File: src/rtl/u_dly_coarse_ctrl.sv
// Coarse delay-line tap controller: acquires the tap by sweeping upward from 0
// on a majority-style phase-detector vote, then tracks drift +/-1 tap with
// hysteresis. Every tap decision is followed by a settle wait before sampling.
module u_dly_coarse_ctrl #(
    parameter int unsigned SETTLE_CYC = 8,
    parameter int unsigned NSAMP      = 16,
    parameter int unsigned THR        = 4
) (
    input  logic       i_clk,
    input  logic       i_rstn,
    input  logic       i_en,
    input  logic       i_start,
    input  logic       i_pd_early,
    output logic [1:0] o_sel,
    output logic       o_lock,
    output logic       o_busy,
    output logic       o_sat
);

    localparam int unsigned EW   = $clog2(NSAMP + 1);
    localparam int unsigned CMAX = (SETTLE_CYC > NSAMP) ? SETTLE_CYC : NSAMP;
    localparam int unsigned CW   = $clog2(CMAX);

    localparam logic [1:0] ST_IDLE   = 2'd0;
    localparam logic [1:0] ST_SETTLE = 2'd1;
    localparam logic [1:0] ST_SAMPLE = 2'd2;
    localparam logic [1:0] ST_DECIDE = 2'd3;

    localparam logic MODE_ACQ = 1'b0;
    localparam logic MODE_TRK = 1'b1;

    localparam logic [EW-1:0] EARLY_TH    = EW'(NSAMP - THR);
    localparam logic [EW-1:0] LATE_TH     = EW'(THR);
    localparam logic [CW-1:0] SETTLE_LAST = CW'(SETTLE_CYC - 1);
    localparam logic [CW-1:0] SAMP_LAST   = CW'(NSAMP - 1);

    logic [1:0]    state;
    logic          mode;
    logic [CW-1:0] cnt;
    logic [EW-1:0] e_cnt;
    logic          vote_early;
    logic          vote_late;

    // Classify the completed vote window against the hysteresis thresholds
    always_comb begin
        vote_early = (e_cnt >= EARLY_TH);
        vote_late  = (e_cnt <= LATE_TH);
    end

    // Control FSM: enable/start overrides, settle/sample sequencing, tap decisions
    always_ff @(posedge i_clk or negedge i_rstn) begin
        if (!i_rstn) begin
            state  <= ST_IDLE;
            mode   <= MODE_ACQ;
            cnt    <= '0;
            e_cnt  <= '0;
            o_sel  <= '0;
            o_lock <= 1'b0;
            o_busy <= 1'b0;
            o_sat  <= 1'b0;
        end else if (!i_en) begin
            // Disable wins over start; tap and saturation flag are retained
            state  <= ST_IDLE;
            o_busy <= 1'b0;
            o_lock <= 1'b0;
        end else if (i_start) begin
            // Start from IDLE and abort while busy share the same restart
            state  <= ST_SETTLE;
            o_busy <= 1'b1;
            mode   <= MODE_ACQ;
            cnt    <= '0;
            e_cnt  <= '0;
            o_sel  <= '0;
            o_lock <= 1'b0;
            o_sat  <= 1'b0;
        end else begin
            case (state)
                ST_IDLE: begin
                    o_busy <= 1'b0;
                end
                ST_SETTLE: begin
                    if (cnt == SETTLE_LAST) begin
                        cnt   <= '0;
                        e_cnt <= '0;
                        state <= ST_SAMPLE;
                    end else begin
                        cnt <= cnt + 1'b1;
                    end
                end
                ST_SAMPLE: begin
                    e_cnt <= e_cnt + EW'(i_pd_early);
                    if (cnt == SAMP_LAST) begin
                        cnt   <= '0;
                        state <= ST_DECIDE;
                    end else begin
                        cnt <= cnt + 1'b1;
                    end
                end
                ST_DECIDE: begin
                    state <= ST_SETTLE;
                    cnt   <= '0;
                    if (mode == MODE_ACQ) begin
                        if (vote_early && (o_sel != 2'd3)) begin
                            o_sel <= o_sel + 2'd1;
                            o_sat <= 1'b0;
                        end else if (vote_early) begin
                            o_sat  <= 1'b1;
                            o_lock <= 1'b1;
                            mode   <= MODE_TRK;
                        end else begin
                            o_sat  <= 1'b0;
                            o_lock <= 1'b1;
                            mode   <= MODE_TRK;
                        end
                    end else begin
                        if (vote_early) begin
                            if (o_sel != 2'd3) begin
                                o_sel <= o_sel + 2'd1;
                                o_sat <= 1'b0;
                            end else begin
                                o_sat <= 1'b1;
                            end
                        end else if (vote_late) begin
                            if (o_sel != 2'd0) begin
                                o_sel <= o_sel - 2'd1;
                                o_sat <= 1'b0;
                            end else begin
                                o_sat <= 1'b1;
                            end
                        end else begin
                            o_sat <= 1'b0;
                        end
                    end
                end
                default: begin
                    state  <= ST_IDLE;
                    o_busy <= 1'b0;
                end
            endcase
        end
    end

endmodule

File: config.mk
export PLATFORM = ihp-sg13g2
export DESIGN_NAME = u_dly_coarse_ctrl
export DESIGN_NICKNAME = d
export VERILOG_FILES = /design/src/rtl/u_dly_coarse_ctrl.sv
export SDC_FILE = /design/constraint.sdc
export NUM_CORES = 1
export LEC_CHECK = 0
export ABC_AREA = 1
export BUFFER_PORTS_ARGS = -buffer_cell sg13g2_buf_4
export CORE_AREA = 22 22 85 88
export CTS_CLUSTER_SIZE = 4
export DETAILED_ROUTE_END_ITERATION = 7
export DIE_AREA = 0 0 107 110
export PLACE_DENSITY = 0.78
export SKIP_LAST_GASP = 1
export SLEW_MARGIN = 25
export SYNTH_ARGS = -nofsm -noshare
export SYNTH_HDL_FRONTEND = slang
export SYNTH_SLANG_ARGS = --single-unit
File: constraint.sdc
create_clock -name i_clk -period 1 [get_ports i_clk]
set_clock_uncertainty 0.15 [all_clocks]
set_input_delay 0 -clock i_clk [delete_from_list [all_inputs] [get_ports i_clk]]
set_output_delay 0 -clock i_clk [all_outputs]
set_load 0.02 [all_outputs]
Word level (Yosys, flattened, before mapping):

Index checks and enable logic that the tools add are counted.

* register bits after elaboration: 17
* input bits: 5
* output and inout port bits: 5
* logic and storage cells: 85

* add/sub/neg operators: 4
* magnitude comparators: 2
* eq/ne operators: 17
* muxes and demuxes: 41
* reductions and logical operators: 13

Operator list (count)
* 2-bit two-way mux: 12
* 1-bit two-way mux: 21
* 4-bit two-way mux: 3
* 4-bit case mux with 3 select lines: 1
* 5-bit two-way mux: 2
* 5-bit case mux with 2 select lines: 1
* 3-bit != test (second input constant): 3
* 3-bit AND reduction: 3
* 4-bit by 2-bit != test with 1-bit output (second input constant): 2
* 4-bit != test (second input constant): 2
* 3-bit by 1-bit != test with 1-bit output (second input constant): 2
* 2-bit case mux with 3 select lines: 1
* 6-bit AND reduction: 1
* 3-bit nonzero test: 2
* 5-bit by 1-bit adder with 5-bit output: 1
* 5-bit by 4-bit >= comparator with 1-bit output (second input constant): 1
* 5-bit by 3-bit less-or-equal comparator with 1-bit output (second input constant): 1
* 5-bit by 1-bit != test with 1-bit output (second input constant): 1
* 4-bit by 1-bit adder with 4-bit output (second input constant): 1
* 2-bit == test (second input constant): 2
* 4-bit by 3-bit == test with 1-bit output (second input constant): 1
* 4-bit == test (second input constant): 1
* 4-bit by 3-bit != test with 1-bit output (second input constant): 1
* 2-bit AND reduction: 2
* other kinds (8): 9

Logic depth before layout (Yosys ltp):

Gate-level depths: netlist (run 1).

* word-level depth: 7
* gate-level depth with buffers: 10

Worst setup path before layout (run 1):

OpenSTA, ideal clock, no wires.

* kind: reg-to-reg
* start: reg state[0]
* end: reg e_cnt[4]
* setup time: 0.120 ns
* arrival: 0.709 ns
* required time: 0.730 ns
* path slack: 0.021 ns
* cell stages (with the launch flop): 7
* path buffers: 0
* period minus slack after synthesis: 0.979 ns
* cell sequence: dfrbpq_1 -> nor2_2 -> nor2_1 -> a21oi_2 -> nor2_2 -> a21oi_1 -> nand2b_1

* longest elaborated chain between the ends: 3

Ends and longest elaborated chain
* from (decl): RTL line 37 `logic [1:0] state;`
* from (signal assigned): RTL line 53 `state <= ST_IDLE;`
* from (signal assigned): RTL line 63 `state <= ST_IDLE;`
* from (signal assigned): RTL line 68 `state <= ST_SETTLE;`
* 2-bit by 1-bit == test with 1-bit output / 2-bit == test (equally long branches): RTL line 77 `case (state)`
* 3-bit != test (no line), or another cell as far along
* 3-bit AND reduction (no line) / 5-bit two-way mux (equally long branches)
* to (signal assigned): RTL line 91 `e_cnt <= e_cnt + EW'(i_pd_early);`
* to (decl): RTL line 40 `logic [EW-1:0] e_cnt;`

Parallel ways exist; a longest one is shown, timed or not.
A chain may end at the register's enable or synchronous reset.

Worst setup path after layout (run 1):

* start: reg state[0]
* end: reg e_cnt[0]

The elaborated chain is that of the path after synthesis.

==> summary.md, run 1 <==
| Metric | Value |
|---|---|
| Reg-to-reg startpoint | `state[0]$_DFFE_PN0P_` |
| Highest fanout seen on the critical path | `5` |
| Fraction of Metal2 tracks used by global routing | `10.5%` |
| GRT overflow | `0` |
| Post-placement cell area | `1990 sq um` |
| Count of different cell masters after synthesis | `19` |
| Drt drc | `0` |
| Reported leakage power | `0.121 uW` |
| Period utilization | `111%` |
| Sequential area share after synthesis | `47.6%` |
| Crit. End Element | `flop` |
| Critical setup path kind | `reg -> reg` |
| Total half-perimeter wirelength after legalization and detailed placement | `2410 microns` |
| Post-synthesis cell area | `1750 sq um` |
| Via count of the first global-routing pass | `898` |
| TritonCTS sink count | `17` |
| Max_cap viols | `0` |
| Commonest non-fill, non-tap cell in the layout | `sg13g2_buf_1` |
| Busiest layer in global routing | `Metal2` |
| Cell depth of the worst flop-to-flop path | `8` |
| Area of the die | `11800 sq um` |
| Average wire per standard cell | `20.7 microns` |
| Number of standard cells after synthesis | `126` |
| Antenna violations before repair | `0` |
| Outcome | `finished with violations` |
| Start point of the critical path | `state[0]$_DFFE_PN0P_` |
| Routed Wire Length | `3590 microns` |
| Routed wire length on Metal4 | `246 microns` |
| Hold path start | `i_en` |
| Maximum number of pins on one net before global-route repair | `9` |
| Vias per std cell | `5.64` |
| Metal3 routed wirelength | `1290 microns` |
| Tmin final | `1.11 ns` |
| Most frequent cells in the layout | `sg13g2_buf_1, sg13g2_inv_1, sg13g2_nand2_1` |
| R2r setup slk | `-0.11 ns` |
| Count of buffers from port buffering | `9` |
| Tapcells | `0` |
| WL Metal2 | `2040 microns` |
| Clock Root Buffer | `sg13g2_buf_2` |
| Number of max-fanout violations in the final report | `0` |
| Final-report hold violation count | `5` |
| Power density cells | `678 nW/um^2` |
| Per-instance average area after synthesis | `13.9 sq um` |
| Die outline width | `107 microns` |
| Arrival time of data at the critical path endpoint | `1.02 ns` |
| GR Metal3 Demand/Resource | `5.80%` |
| Height of the die | `110 microns` |
| RSZ-0062 raised after global routing | `true` |
| Min-Delay Path Class | `in -> reg` |
| Total routing usage reported by global routing | `4.03%` |
| IR drop worst, VDD | `5.77 mV` |
| Drt first pass iters | `4` |
| TritonCTS clock tree | `done` |
| Ant. Diodes | `0` |
| Layout Nets | `177` |
| Violated checks | `negative hold slack, negative setup slack` |
| Count of pins on the block boundary | `10` |
| Setup violations, final | `8` |
| Clock latency of the later-clocked register in the worst-skew pair | `0.20 ns` |
| Vias post-DR | `976` |
| Worst setup margin | `-0.109 ns` |
| Startpoint type of the worst setup path | `flop` |
| Required time at the endpoint of the critical path | `0.91 ns` |
| Core area | `4040 sq um` |
| Post-route design area | `2300 sq um` |
| Number of nets in the synthesized netlist | `131` |
| Final weighted congestion of routability-driven global placement | `0.477` |
| Cts bufs inserted | `5` |
| Drt first-iter violations | `78` |
| Layout Area Growth over Synthesis | `31.2%` |
| Transition time at the pin with the least slew margin | `0.228 ns` |
| Metal4 usage | `0.408%` |
| Clock-pin slew on the worst setup and hold paths | `0.06 ns` |
| FP Rows | `17` |
| Max Root-Sink Buffers | `2` |
| Fin Hold WS | `-0.140 ns` |
| H-tree levels | `2` |
| Starting Density | `43.3%` |
| Yosys warnings | `1` |
| Total design power | `1560 uW` |
| Share of post-route cells with drive strength above 1 | `35.3%` |
| Worst setup endpoint | `e_cnt[0]$_DFFE_PN0P_` |
| Endpoint of the lowest-slack register-to-register path | `e_cnt[0]$_DFFE_PN0P_` |
| Number of antenna-violating nets in the routed design | `0` |
| Global-route wire length before repair | `5080 microns` |
| FF+latch count, synth | `17` |
| Max-Slew Margin vs Limit | `90.9%` |
| Top achievable clock speed | `902 MHz` |
| Fin. max-slew vios | `0` |
## area by class of cell
| class | instances | area [sq um] |
|---|---|---|
| Fill cell | 229 | 1750 |
| Multi-Input combinational cell | 88 | 869 |
| Sequential cell | 17 | 847 |
| Timing Repair Buffer | 39 | 390 |
| Inverter | 21 | 127 |
| Clock buffer | 5 | 45.4 |
| Clock inverter | 3 | 16.3 |
## per-layer routing
| metal | share of wire (%) | vias to the layer above |
|---|---|---|
| Metal5 | 0.47 | - |
| Metal4 | 6.9 | 4 |
| Metal3 | 36 | 42 |
| Metal2 | 57 | 422 |
| Metal1 | - | 508 |
## worst min path at each step
stage                                end  slack (ns)  cells past startpoint
floorplan             cnt[0]$_DFFE_PN0P_       -0.05                      0
global placement      o_busy$_DFFE_PN0P_        0.03                      1
detailed placement    o_busy$_DFFE_PN0P_        0.03                      1
CTS                 state[0]$_DFFE_PN0P_       -0.14                      3
global route        state[0]$_DFFE_PN0P_       -0.14                      3
finish              state[0]$_DFFE_PN0P_       -0.14                      3
## where the power goes
group	total [uW]	internal [uW]	switching [uW]
Clock	272	108	164
Combinational	247	103	144
Sequential	1040	1010	28.2
## metrics by stage
stage	cells	setup TNS [ns]	worst slack (ns)	util [%]
final	173	-0.351	-0.109	56.8
after global routing	173	-0.924	-0.150	56.8
after CTS	165	-0.0384	-0.00956	53.6
after detailed placement	150	-0.295	-0.0533	49.3
after global placement	150	-0.0421	-0.0159	49.3
after floorplan	126	0	0.0210	-
## synth_stat cells
cell	n	area share [%]
sg13g2_inv_1	19	5.9
sg13g2_nor2_2	8	5.0
sg13g2_nor2_1	11	4.6
sg13g2_a21o_1	2	1.5
sg13g2_a21oi_1	9	4.7
sg13g2_xnor2_1	1	0.83
sg13g2_inv_2	2	0.83
sg13g2_nand3b_1	1	0.73
sg13g2_nand2b_1	4	2.1
sg13g2_nand2_2	2	1.2
sg13g2_nor3_2	1	0.93
sg13g2_nor3_1	3	1.6
sg13g2_a21oi_2	2	1.7
sg13g2_nand3_1	7	3.6
sg13g2_xor2_1	1	0.83
sg13g2_nand2_1	24	10
sg13g2_nand4_1	3	1.9
sg13g2_o21ai_1	9	4.7
sg13g2_dfrbpq_1	17	48
## logic make-up after synthesis
| family | count (synthesis) | share of synthesized area, % |
|---|---|---|
| AND/OR/NAND/NOR | 64 | 31.5 |
| AO/OA/AOI/OAI | 22 | 12.4 |
| buffers and inverters | 21 | 6.74 |
| flip-flops | 17 | 47.6 |
| XOR/XNOR | 2 | 1.66 |
## worst max-delay path, cell delays in order (launching register included)
cell and delay [ns]:
sg13g2_dfrbpq_2 0.21, sg13g2_nand2_2 0.06, sg13g2_nand2_2 0.06, sg13g2_nor2_2 0.09, sg13g2_inv_2 0.05, sg13g2_nor2_2 0.12
sg13g2_buf_1 0.10, sg13g2_nand2_1 0.07, sg13g2_o21ai_1 0.07
## flip-flops by register name, indices dropped and copies added (netlist names)
signal  count
cnt         4
mode        1
state       2
o_lock      1
o_busy      1
o_sel       2
o_sat       1
e_cnt       5
## what timing repair did
item                       4_1_cts  5_1_grt
setup buffers                    4        8
hold buffers                     3        1
gates resized for setup         13       19
setup endpoints to repair       10       14
pin swaps                        3       14
hold endpoints to repair        12        6
Note: power is estimated with default switching activity, not from simulation.
==> run 2: changes to the inputs <==
--- a/constraint.sdc
+++ b/constraint.sdc
@@ -3,3 +3,3 @@
 set_input_delay 0 -clock i_clk [delete_from_list [all_inputs] [get_ports i_clk]]
 set_output_delay 0 -clock i_clk [all_outputs]
-set_load 0.02 [all_outputs]
+set_load 0.1 [all_outputs]
==> run 2 against run 1 <==
  * Largest power group unchanged
  * Worst setup slack improved by 0.058 ns
  * Die area unchanged
  * Fmax increased by 5.6%
  * Cell area increased by 0.32%
  * Core utilization increased by 0.18 points
  * The run still ends with negative hold slack, negative setup slack unresolved
  * Global-route usage increased by 0.16 points
  * Cell count increased by 1.2%
==> summary.md, run 2 (synthesized netlist as in run 1, its figures left out) <==
| Metric | Value |
|---|---|
| Outcome | `finished with violations` |
| Violated checks | `negative hold slack, negative setup slack` |
| Routed Wire Length | `3340 microns (-6.9%)` |
| Post-route design area | `2300 sq um (+0.32%)` |
| Startpoint type of the worst setup path | `flop` |
| Worst hold stages | `3 (unchanged)` |
| Period utilization | `105% (-5.8 points)` |
| Routed wire length on Metal4 | `141 microns (-43%)` |
| Fin Hold WS | `-0.138 ns (+0.00166 ns)` |
| Hold path start | `i_en` |
| Maximum number of pins on one net before global-route repair | `9 (unchanged)` |
| Largest register by flop count | `e_cnt` |
| Combined flip-flop and latch cell area | `846 sq um (-0.21%)` |
| Fin. max-slew vios | `0 (unchanged)` |
| TritonCTS clock tree | `done` |
| Drt first pass iters | `4 (unchanged)` |
| Top achievable clock speed | `952 MHz (+5.6%)` |
| Critical setup path kind | `reg -> reg` |
| Core area | `4040 sq um (unchanged)` |
| Drt first-iter violations | `79 (+1.3%)` |
| TritonCTS sink count | `17 (unchanged)` |
| Post-CTS Hold Buffers | `4 (+1)` |
| Reg-to-reg startpoint | `cnt[2]$_DFFE_PN0P_` |
| Tapcells | `0 (unchanged)` |
| Max-Slew Margin vs Limit | `90.5% (-0.39 points)` |
| Total routing usage reported by global routing | `4.20% (+0.16 points)` |
| Min-Delay Path Class | `in -> reg` |
| Count of buffers from port buffering | `9 (unchanged)` |
| Number of max-fanout violations in the final report | `0 (unchanged)` |
| Layout Nets | `179 (+1.1%)` |
| Final weighted congestion of routability-driven global placement | `0.477 (about the same)` |
| Setup violations, final | `9 (+1)` |
| Antenna violations before repair | `0 (unchanged)` |
| Clock latency of the later-clocked register in the worst-skew pair | `0.19 ns (about the same)` |
| Reported leakage power | `0.120 uW (-0.90%)` |
| Max Root-Sink Buffers | `2 (unchanged)` |
| Area of the die | `11800 sq um (unchanged)` |
| H-tree levels | `2 (unchanged)` |
| Cts bufs inserted | `5 (unchanged)` |
| Required time at the endpoint of the critical path | `0.91 ns (about the same)` |
| Total half-perimeter wirelength after legalization and detailed placement | `2520 microns (+4.5%)` |
| Starting Density | `43.3% (unchanged)` |
| Metal3 routed wirelength | `1400 microns (+8.8%)` |
| Cell depth of the worst flop-to-flop path | `6 (-2)` |
| Count of pins on the block boundary | `10 (unchanged)` |
| Number of flip-flops under the largest register name | `5 (unchanged)` |
| Max_cap viols | `0 (unchanged)` |
| Transition time at the pin with the least slew margin | `0.237 ns (+0.00968 ns)` |
| Drt drc | `0 (unchanged)` |
| Ant. Diodes | `0 (unchanged)` |
| Power density cells | `691 nW/um^2 (+1.8%)` |
| Via count of the first global-routing pass | `913 (+1.7%)` |
| Number of antenna-violating nets in the routed design | `0 (unchanged)` |
| WL Metal2 | `1800 microns (-12%)` |
| Layout Area Growth over Synthesis | `31.6%` |
| FP Rows | `17 (unchanged)` |
| Arrival time of data at the critical path endpoint | `0.96 ns (-0.06 ns)` |
| Share of post-route cells with drive strength above 1 | `34.9% (-0.40 points)` |
| Height of the die | `110 microns (unchanged)` |
| # fillers | `230 (+0.44%)` |
| Fin util | `57.0% (+0.18 points)` |
| Worst setup margin | `-0.0507 ns (+0.0584 ns)` |
| Clock-pin slew on the worst setup and hold paths | `0.06 ns (about the same)` |
| Tmin final | `1.05 ns (-0.0584 ns)` |
| Clock Root Buffer | `sg13g2_buf_2` |
| Post-placement cell area | `2010 sq um (+1.1%)` |
| Crit. End Element | `flop` |
| IR drop worst, VDD | `8.05 mV (+40%)` |
| GRT overflow | `0 (unchanged)` |
| Area occupied by multi-input gates | `862 sq um (-0.84%)` |
| Die outline width | `107 microns (unchanged)` |
| Commonest non-fill, non-tap cell in the layout | `sg13g2_buf_1` |
| Highest fanout seen on the critical path | `2 (-3)` |
| Final-report hold violation count | `4 (-1)` |
| Vias per std cell | `5.62 (-0.43%)` |
| R2r setup slk | `-0.05 ns (+0.06 ns)` |
| Average wire per standard cell | `19.1 microns (-7.9%)` |
| RSZ-0062 raised after global routing | `true` |
| Worst-case hold path end point | `state[0]$_DFFE_PN0P_` |
| Most frequent cells in the layout | `sg13g2_buf_1, sg13g2_nand2_1, sg13g2_inv_1` |
| Global-route wire length before repair | `5320 microns (+4.8%)` |
| Largest regs | `e_cnt (5), cnt (4)` |
| Vias post-DR | `983 (+0.72%)` |
| Endpoint of the lowest-slack register-to-register path | `state[1]$_DFFE_PN0P_` |
run 2: changes by cell type in the layout (fill, tap and decap cells not counted), sizes merged:
cell  before  now
buf       40   42
run 2: worst max-delay path, cell delays in order (launching register included):
cell and delay, ns:
sg13g2_dfrbpq_1 0.20, sg13g2_nand3_1 0.13, sg13g2_buf_1 0.11, sg13g2_nor3_1 0.09, sg13g2_nor3_1 0.07, sg13g2_nand2b_1 0.09
sg13g2_a21oi_1 0.09
run 2: power by group:
part	switching, uW	internal [uW]
clock	159	108
combinational	174	112
sequential	27.2	1010
run 2: what timing repair did:
item	CTS	global route
resized for setup	12	14
endpoints found under the setup margin	13	14
endpoints found under the hold margin	12	4
setup buffers	7	5
pin swaps	7	13
run 2: layout make-up:
cell class | instances | area share, %
clock buffers | 5 | 1.97
clock inverters | 3 | 0.709
inverters | 21 | 5.52
multi-input cells | 88 | 37.4
flip-flops and latches | 17 | 36.7
repair buffers | 41 | 17.7
run 2: per-stage QoR:
step	worst slack (ns)	TNS (ns)	total power, uW	cells
2_1_floorplan	-0.0463	-0.0932	1190	126
3_3_place_gp	-0.0211	-0.0435	1270	151
3_5_place_dp	-0.0513	-0.291	1290	151
4_1_cts	-0.0277	-0.0482	1570	170
5_1_grt	-0.110	-0.951	1650	175
6_report	-0.0507	-0.207	1590	175
run 2: how the worst max path moves through the flow:
stage	startpoint	endpoint	slack (ns)	cells past startpoint
final	cnt[2]$_DFFE_PN0P_	state[1]$_DFFE_PN0P_	-0.05	6
after global routing	state[1]$_DFFE_PN0P_	e_cnt[0]$_DFFE_PN0P_	-0.11	8
after CTS	state[1]$_DFFE_PN0P_	e_cnt[1]$_DFFE_PN0P_	-0.03	7
after detailed placement	state[1]$_DFFE_PN0P_	e_cnt[4]$_DFFE_PN0P_	-0.05	7
after global placement	state[1]$_DFFE_PN0P_	o_sel[0]$_DFFE_PN0P_	-0.02	7
after floorplan	o_sel[1]$_DFFE_PN0P_	o_sel[0]$_DFFE_PN0P_	-0.05	8
run 2: routing by layer:
| layer | vias up | share of wire, % | GRT usage, % |
|---|---|---|---|
| Metal4 | 0 | 4.2 | 0 |
| Metal5 | - | 0 | 0 |
| Metal1 | 511 | - | - |
| Metal2 | 441 | 54 | 10.7 |
| Metal3 | 31 | 42 | 6.56 |
==> run 3: changes to the inputs <==
Settings changed: SKIP_LAST_GASP 1 to default.
==> run 3 against run 2 <==
  * The run still ends with negative hold slack, negative setup slack unresolved
  * Count of clock-buffer cells in the layout is the same
  * Via count increased by 0.51%
  * Combinational power grew 1%
  * Core utilization grew 0.27 points
  * Cell count rose by 0.57%
  * Cell area rose by 0.47%
  * Flip-flop and latch count unchanged
  * Worst hold slack hardly changed
  * Critical path depth is the same
  * Global-route usage did not move
  * Highest routed layer unchanged
==> summary.md, run 3 (synthesized netlist as in run 1, its figures left out) <==
| Metric | Value |
|---|---|
| Proportion of power drawn by flip-flops and latches | `65.0% (-0.2 points)` |
| Hold path start | `i_en` |
| Tapcells | `0 (unchanged)` |
| Endpoint of the lowest-slack register-to-register path | `state[1]$_DFFE_PN0P_` |
| Total routing usage reported by global routing | `4.20% (unchanged)` |
| Core area | `4040 sq um (unchanged)` |
| Setup violations, final | `9 (unchanged)` |
| Number of antenna-violating nets in the routed design | `0 (unchanged)` |
| Max Root-Sink Buffers | `2 (unchanged)` |
| Outcome | `finished with violations` |
| Number of flip-flops under the largest register name | `5 (unchanged)` |
| Cts bufs inserted | `5 (unchanged)` |
| Via count of the first global-routing pass | `913 (unchanged)` |
| Clock Root Buffer | `sg13g2_buf_2` |
| Routed wire length on Metal4 | `181 microns (+28%)` |
| Clock power share | `16.8% (about the same)` |
| Post-placement cell area | `2010 sq um (unchanged)` |
| Final weighted congestion of routability-driven global placement | `0.477 (unchanged)` |
| Largest regs | `e_cnt (5), cnt (4)` |
| Drt first-iter violations | `71 (-10%)` |
| Layout Nets | `180 (+0.56%)` |
| Setup slack after placement | `-0.0513 ns (unchanged)` |
| Global-route wire length before repair | `5320 microns (unchanged)` |
| Startpoint type of the worst setup path | `flop` |
| Highest fanout seen on the critical path | `2 (unchanged)` |
| Worst-case hold path end point | `state[0]$_DFFE_PN0P_` |
| R2r setup slk | `-0.04 ns (about the same)` |
| Largest register by flop count | `e_cnt` |
| Vias post-DR | `988 (+0.51%)` |
| Die outline width | `107 microns (unchanged)` |
| Violated checks | `negative hold slack, negative setup slack` |
| Crit. End Element | `flop` |
| GRT overflow | `0 (unchanged)` |
| Worst hold stages | `3 (unchanged)` |
| Worst setup margin | `-0.0438 ns (+0.00686 ns)` |
| Total half-perimeter wirelength after legalization and detailed placement | `2520 microns (unchanged)` |
| Layout Area Growth over Synthesis | `32.3%` |
| Commonest non-fill, non-tap cell in the layout | `sg13g2_buf_1` |
| Average wire per standard cell | `19.0 microns (-0.27%)` |
| Max_cap viols | `0 (unchanged)` |
| Post-CTS Hold Buffers | `4 (unchanged)` |
| Arrival time of data at the critical path endpoint | `0.96 ns (about the same)` |
| Count of buffers from port buffering | `9 (unchanged)` |
| Final-report hold violation count | `4 (unchanged)` |
| Power density cells | `690 nW/um^2 (-0.14%)` |
| Top achievable clock speed | `958 MHz (+0.66%)` |
| TritonCTS sink count | `17 (unchanged)` |
| Height of the die | `110 microns (unchanged)` |
| Routed Wire Length | `3350 microns (+0.30%)` |
| Count of pins on the block boundary | `10 (unchanged)` |
| Most frequent cells in the layout | `sg13g2_buf_1, sg13g2_nand2_1, sg13g2_inv_1` |
| Fin. max-slew vios | `0 (unchanged)` |
| Cell depth of the worst flop-to-flop path | `6 (unchanged)` |
| TritonCTS clock tree | `done` |
| Share of post-route cells with drive strength above 1 | `35.2% (+0.37 points)` |
| Clock latency of the later-clocked register in the worst-skew pair | `0.19 ns (about the same)` |
| Metal3 routed wirelength | `1400 microns (-0.28%)` |
| Maximum number of pins on one net before global-route repair | `9 (unchanged)` |
| RSZ-0062 raised after global routing | `true` |
| Max-Slew Margin vs Limit | `90.5% (about the same)` |
| Starting Density | `43.3% (unchanged)` |
| H-tree levels | `2 (unchanged)` |
| IR drop worst, VDD | `8.05 mV (about the same)` |
| Vias per std cell | `5.61 (about the same)` |
| Critical setup path kind | `reg -> reg` |
| Reported leakage power | `0.119 uW (-0.50%)` |
| Area of the die | `11800 sq um (unchanged)` |
| Fin Hold WS | `-0.138 ns (-0.0000460 ns)` |
| Ant. Diodes | `0 (unchanged)` |
| Min-Delay Path Class | `in -> reg` |
| Net switching power | `361 uW (+0.34%)` |
| Period utilization | `104% (-0.69 points)` |
| Cell internal power dissipation | `1230 uW (+0.33%)` |
| Transition time at the pin with the least slew margin | `0.238 ns (+0.000191 ns)` |
| Drt first pass iters | `4 (unchanged)` |
| Part of the power in combinational logic | `18.2% (+0.2 points)` |
| FP Rows | `17 (unchanged)` |
| Drt drc | `0 (unchanged)` |
| Number of max-fanout violations in the final report | `0 (unchanged)` |
| WL Metal2 | `1770 microns (-1.4%)` |
| Tmin final | `1.04 ns (-0.00686 ns)` |
| Clock-pin slew on the worst setup and hold paths | `0.06 ns (about the same)` |
| Post-route design area | `2310 sq um (+0.47%)` |
| Antenna violations before repair | `0 (unchanged)` |
| Fraction of power spent switching nets | `22.7% (about the same)` |
| Required time at the endpoint of the critical path | `0.92 ns (about the same)` |
| Reg-to-reg startpoint | `cnt[2]$_DFFE_PN0P_` |
-- run 3: final cells by class --
class | instances | area [sq um]
timing repair buffer | 42 | 414
inverter | 21 | 127
clock inverter | 3 | 16.3
multi-input combinational | 88 | 865
fill | 230 | 1730
sequential | 17 | 846
clock buffer | 5 | 45.4
-- run 3: worst max-delay path by stage --
stage	start	to	slack, ns	cells after the start
after CTS	state[1]$_DFFE_PN0P_	e_cnt[1]$_DFFE_PN0P_	-0.03	7
after detailed placement	state[1]$_DFFE_PN0P_	e_cnt[4]$_DFFE_PN0P_	-0.05	7
final	cnt[2]$_DFFE_PN0P_	state[1]$_DFFE_PN0P_	-0.04	6
after floorplan	o_sel[1]$_DFFE_PN0P_	o_sel[0]$_DFFE_PN0P_	-0.05	8
after global placement	state[1]$_DFFE_PN0P_	o_sel[0]$_DFFE_PN0P_	-0.02	7
after global routing	state[1]$_DFFE_PN0P_	e_cnt[0]$_DFFE_PN0P_	-0.11	8
-- run 3: through the flow --
| step | instances | utilization [%] | hold slack [ns] | total power (uW) | setup TNS, ns |
|---|---|---|---|---|---|
| global route | 176 | 57.3 | -0.139 | 1660 | -0.974 |
| finish | 176 | 57.3 | -0.138 | 1600 | -0.197 |
| detailed placement | 151 | 49.8 | 0.0249 | 1290 | -0.291 |
| global placement | 151 | 49.8 | 0.0253 | 1270 | -0.0435 |
| floorplan | 126 | - | -0.0530 | 1190 | -0.0932 |
| CTS | 170 | 55.1 | -0.142 | 1570 | -0.0421 |
-- run 3: timing repair --
action / in CTS / in global routing
hold endpoints to repair: 12 / 4
resized for setup: 13 / 14
endpoints found under the setup margin: 13 / 14
cloned: 0 / 0
setup buffers: 7 / 6
pin swaps: 7 / 13
-- run 3: power groups by stage --
stage / Combinational (uW) / Clock [uW] / Sequential, uW
final: 290 / 268 / 1040
after global routing: 319 / 297 / 1040
after CTS: 258 / 275 / 1040
after detailed placement: 236 / 0 / 1050
after global placement: 224 / 0 / 1050
after floorplan: 108 / 0 / 1080
-- run 3: routing by layer --
layer	GRT usage [%]	share of wire (%)	vias up
Metal5	0	0	-
Metal4	0	5.4	0
Metal3	6.56	42	39
Metal2	10.7	53	436
Metal1	-	-	513
-- run 3: worst max-delay path, stage by stage (launching register included) --
cell,delay [ns]
sg13g2_dfrbpq_1,0.19
sg13g2_nand3_1,0.13
sg13g2_buf_1,0.11
sg13g2_nor3_1,0.09
sg13g2_nor3_1,0.07
sg13g2_nand2b_1,0.09
sg13g2_a21oi_1,0.09
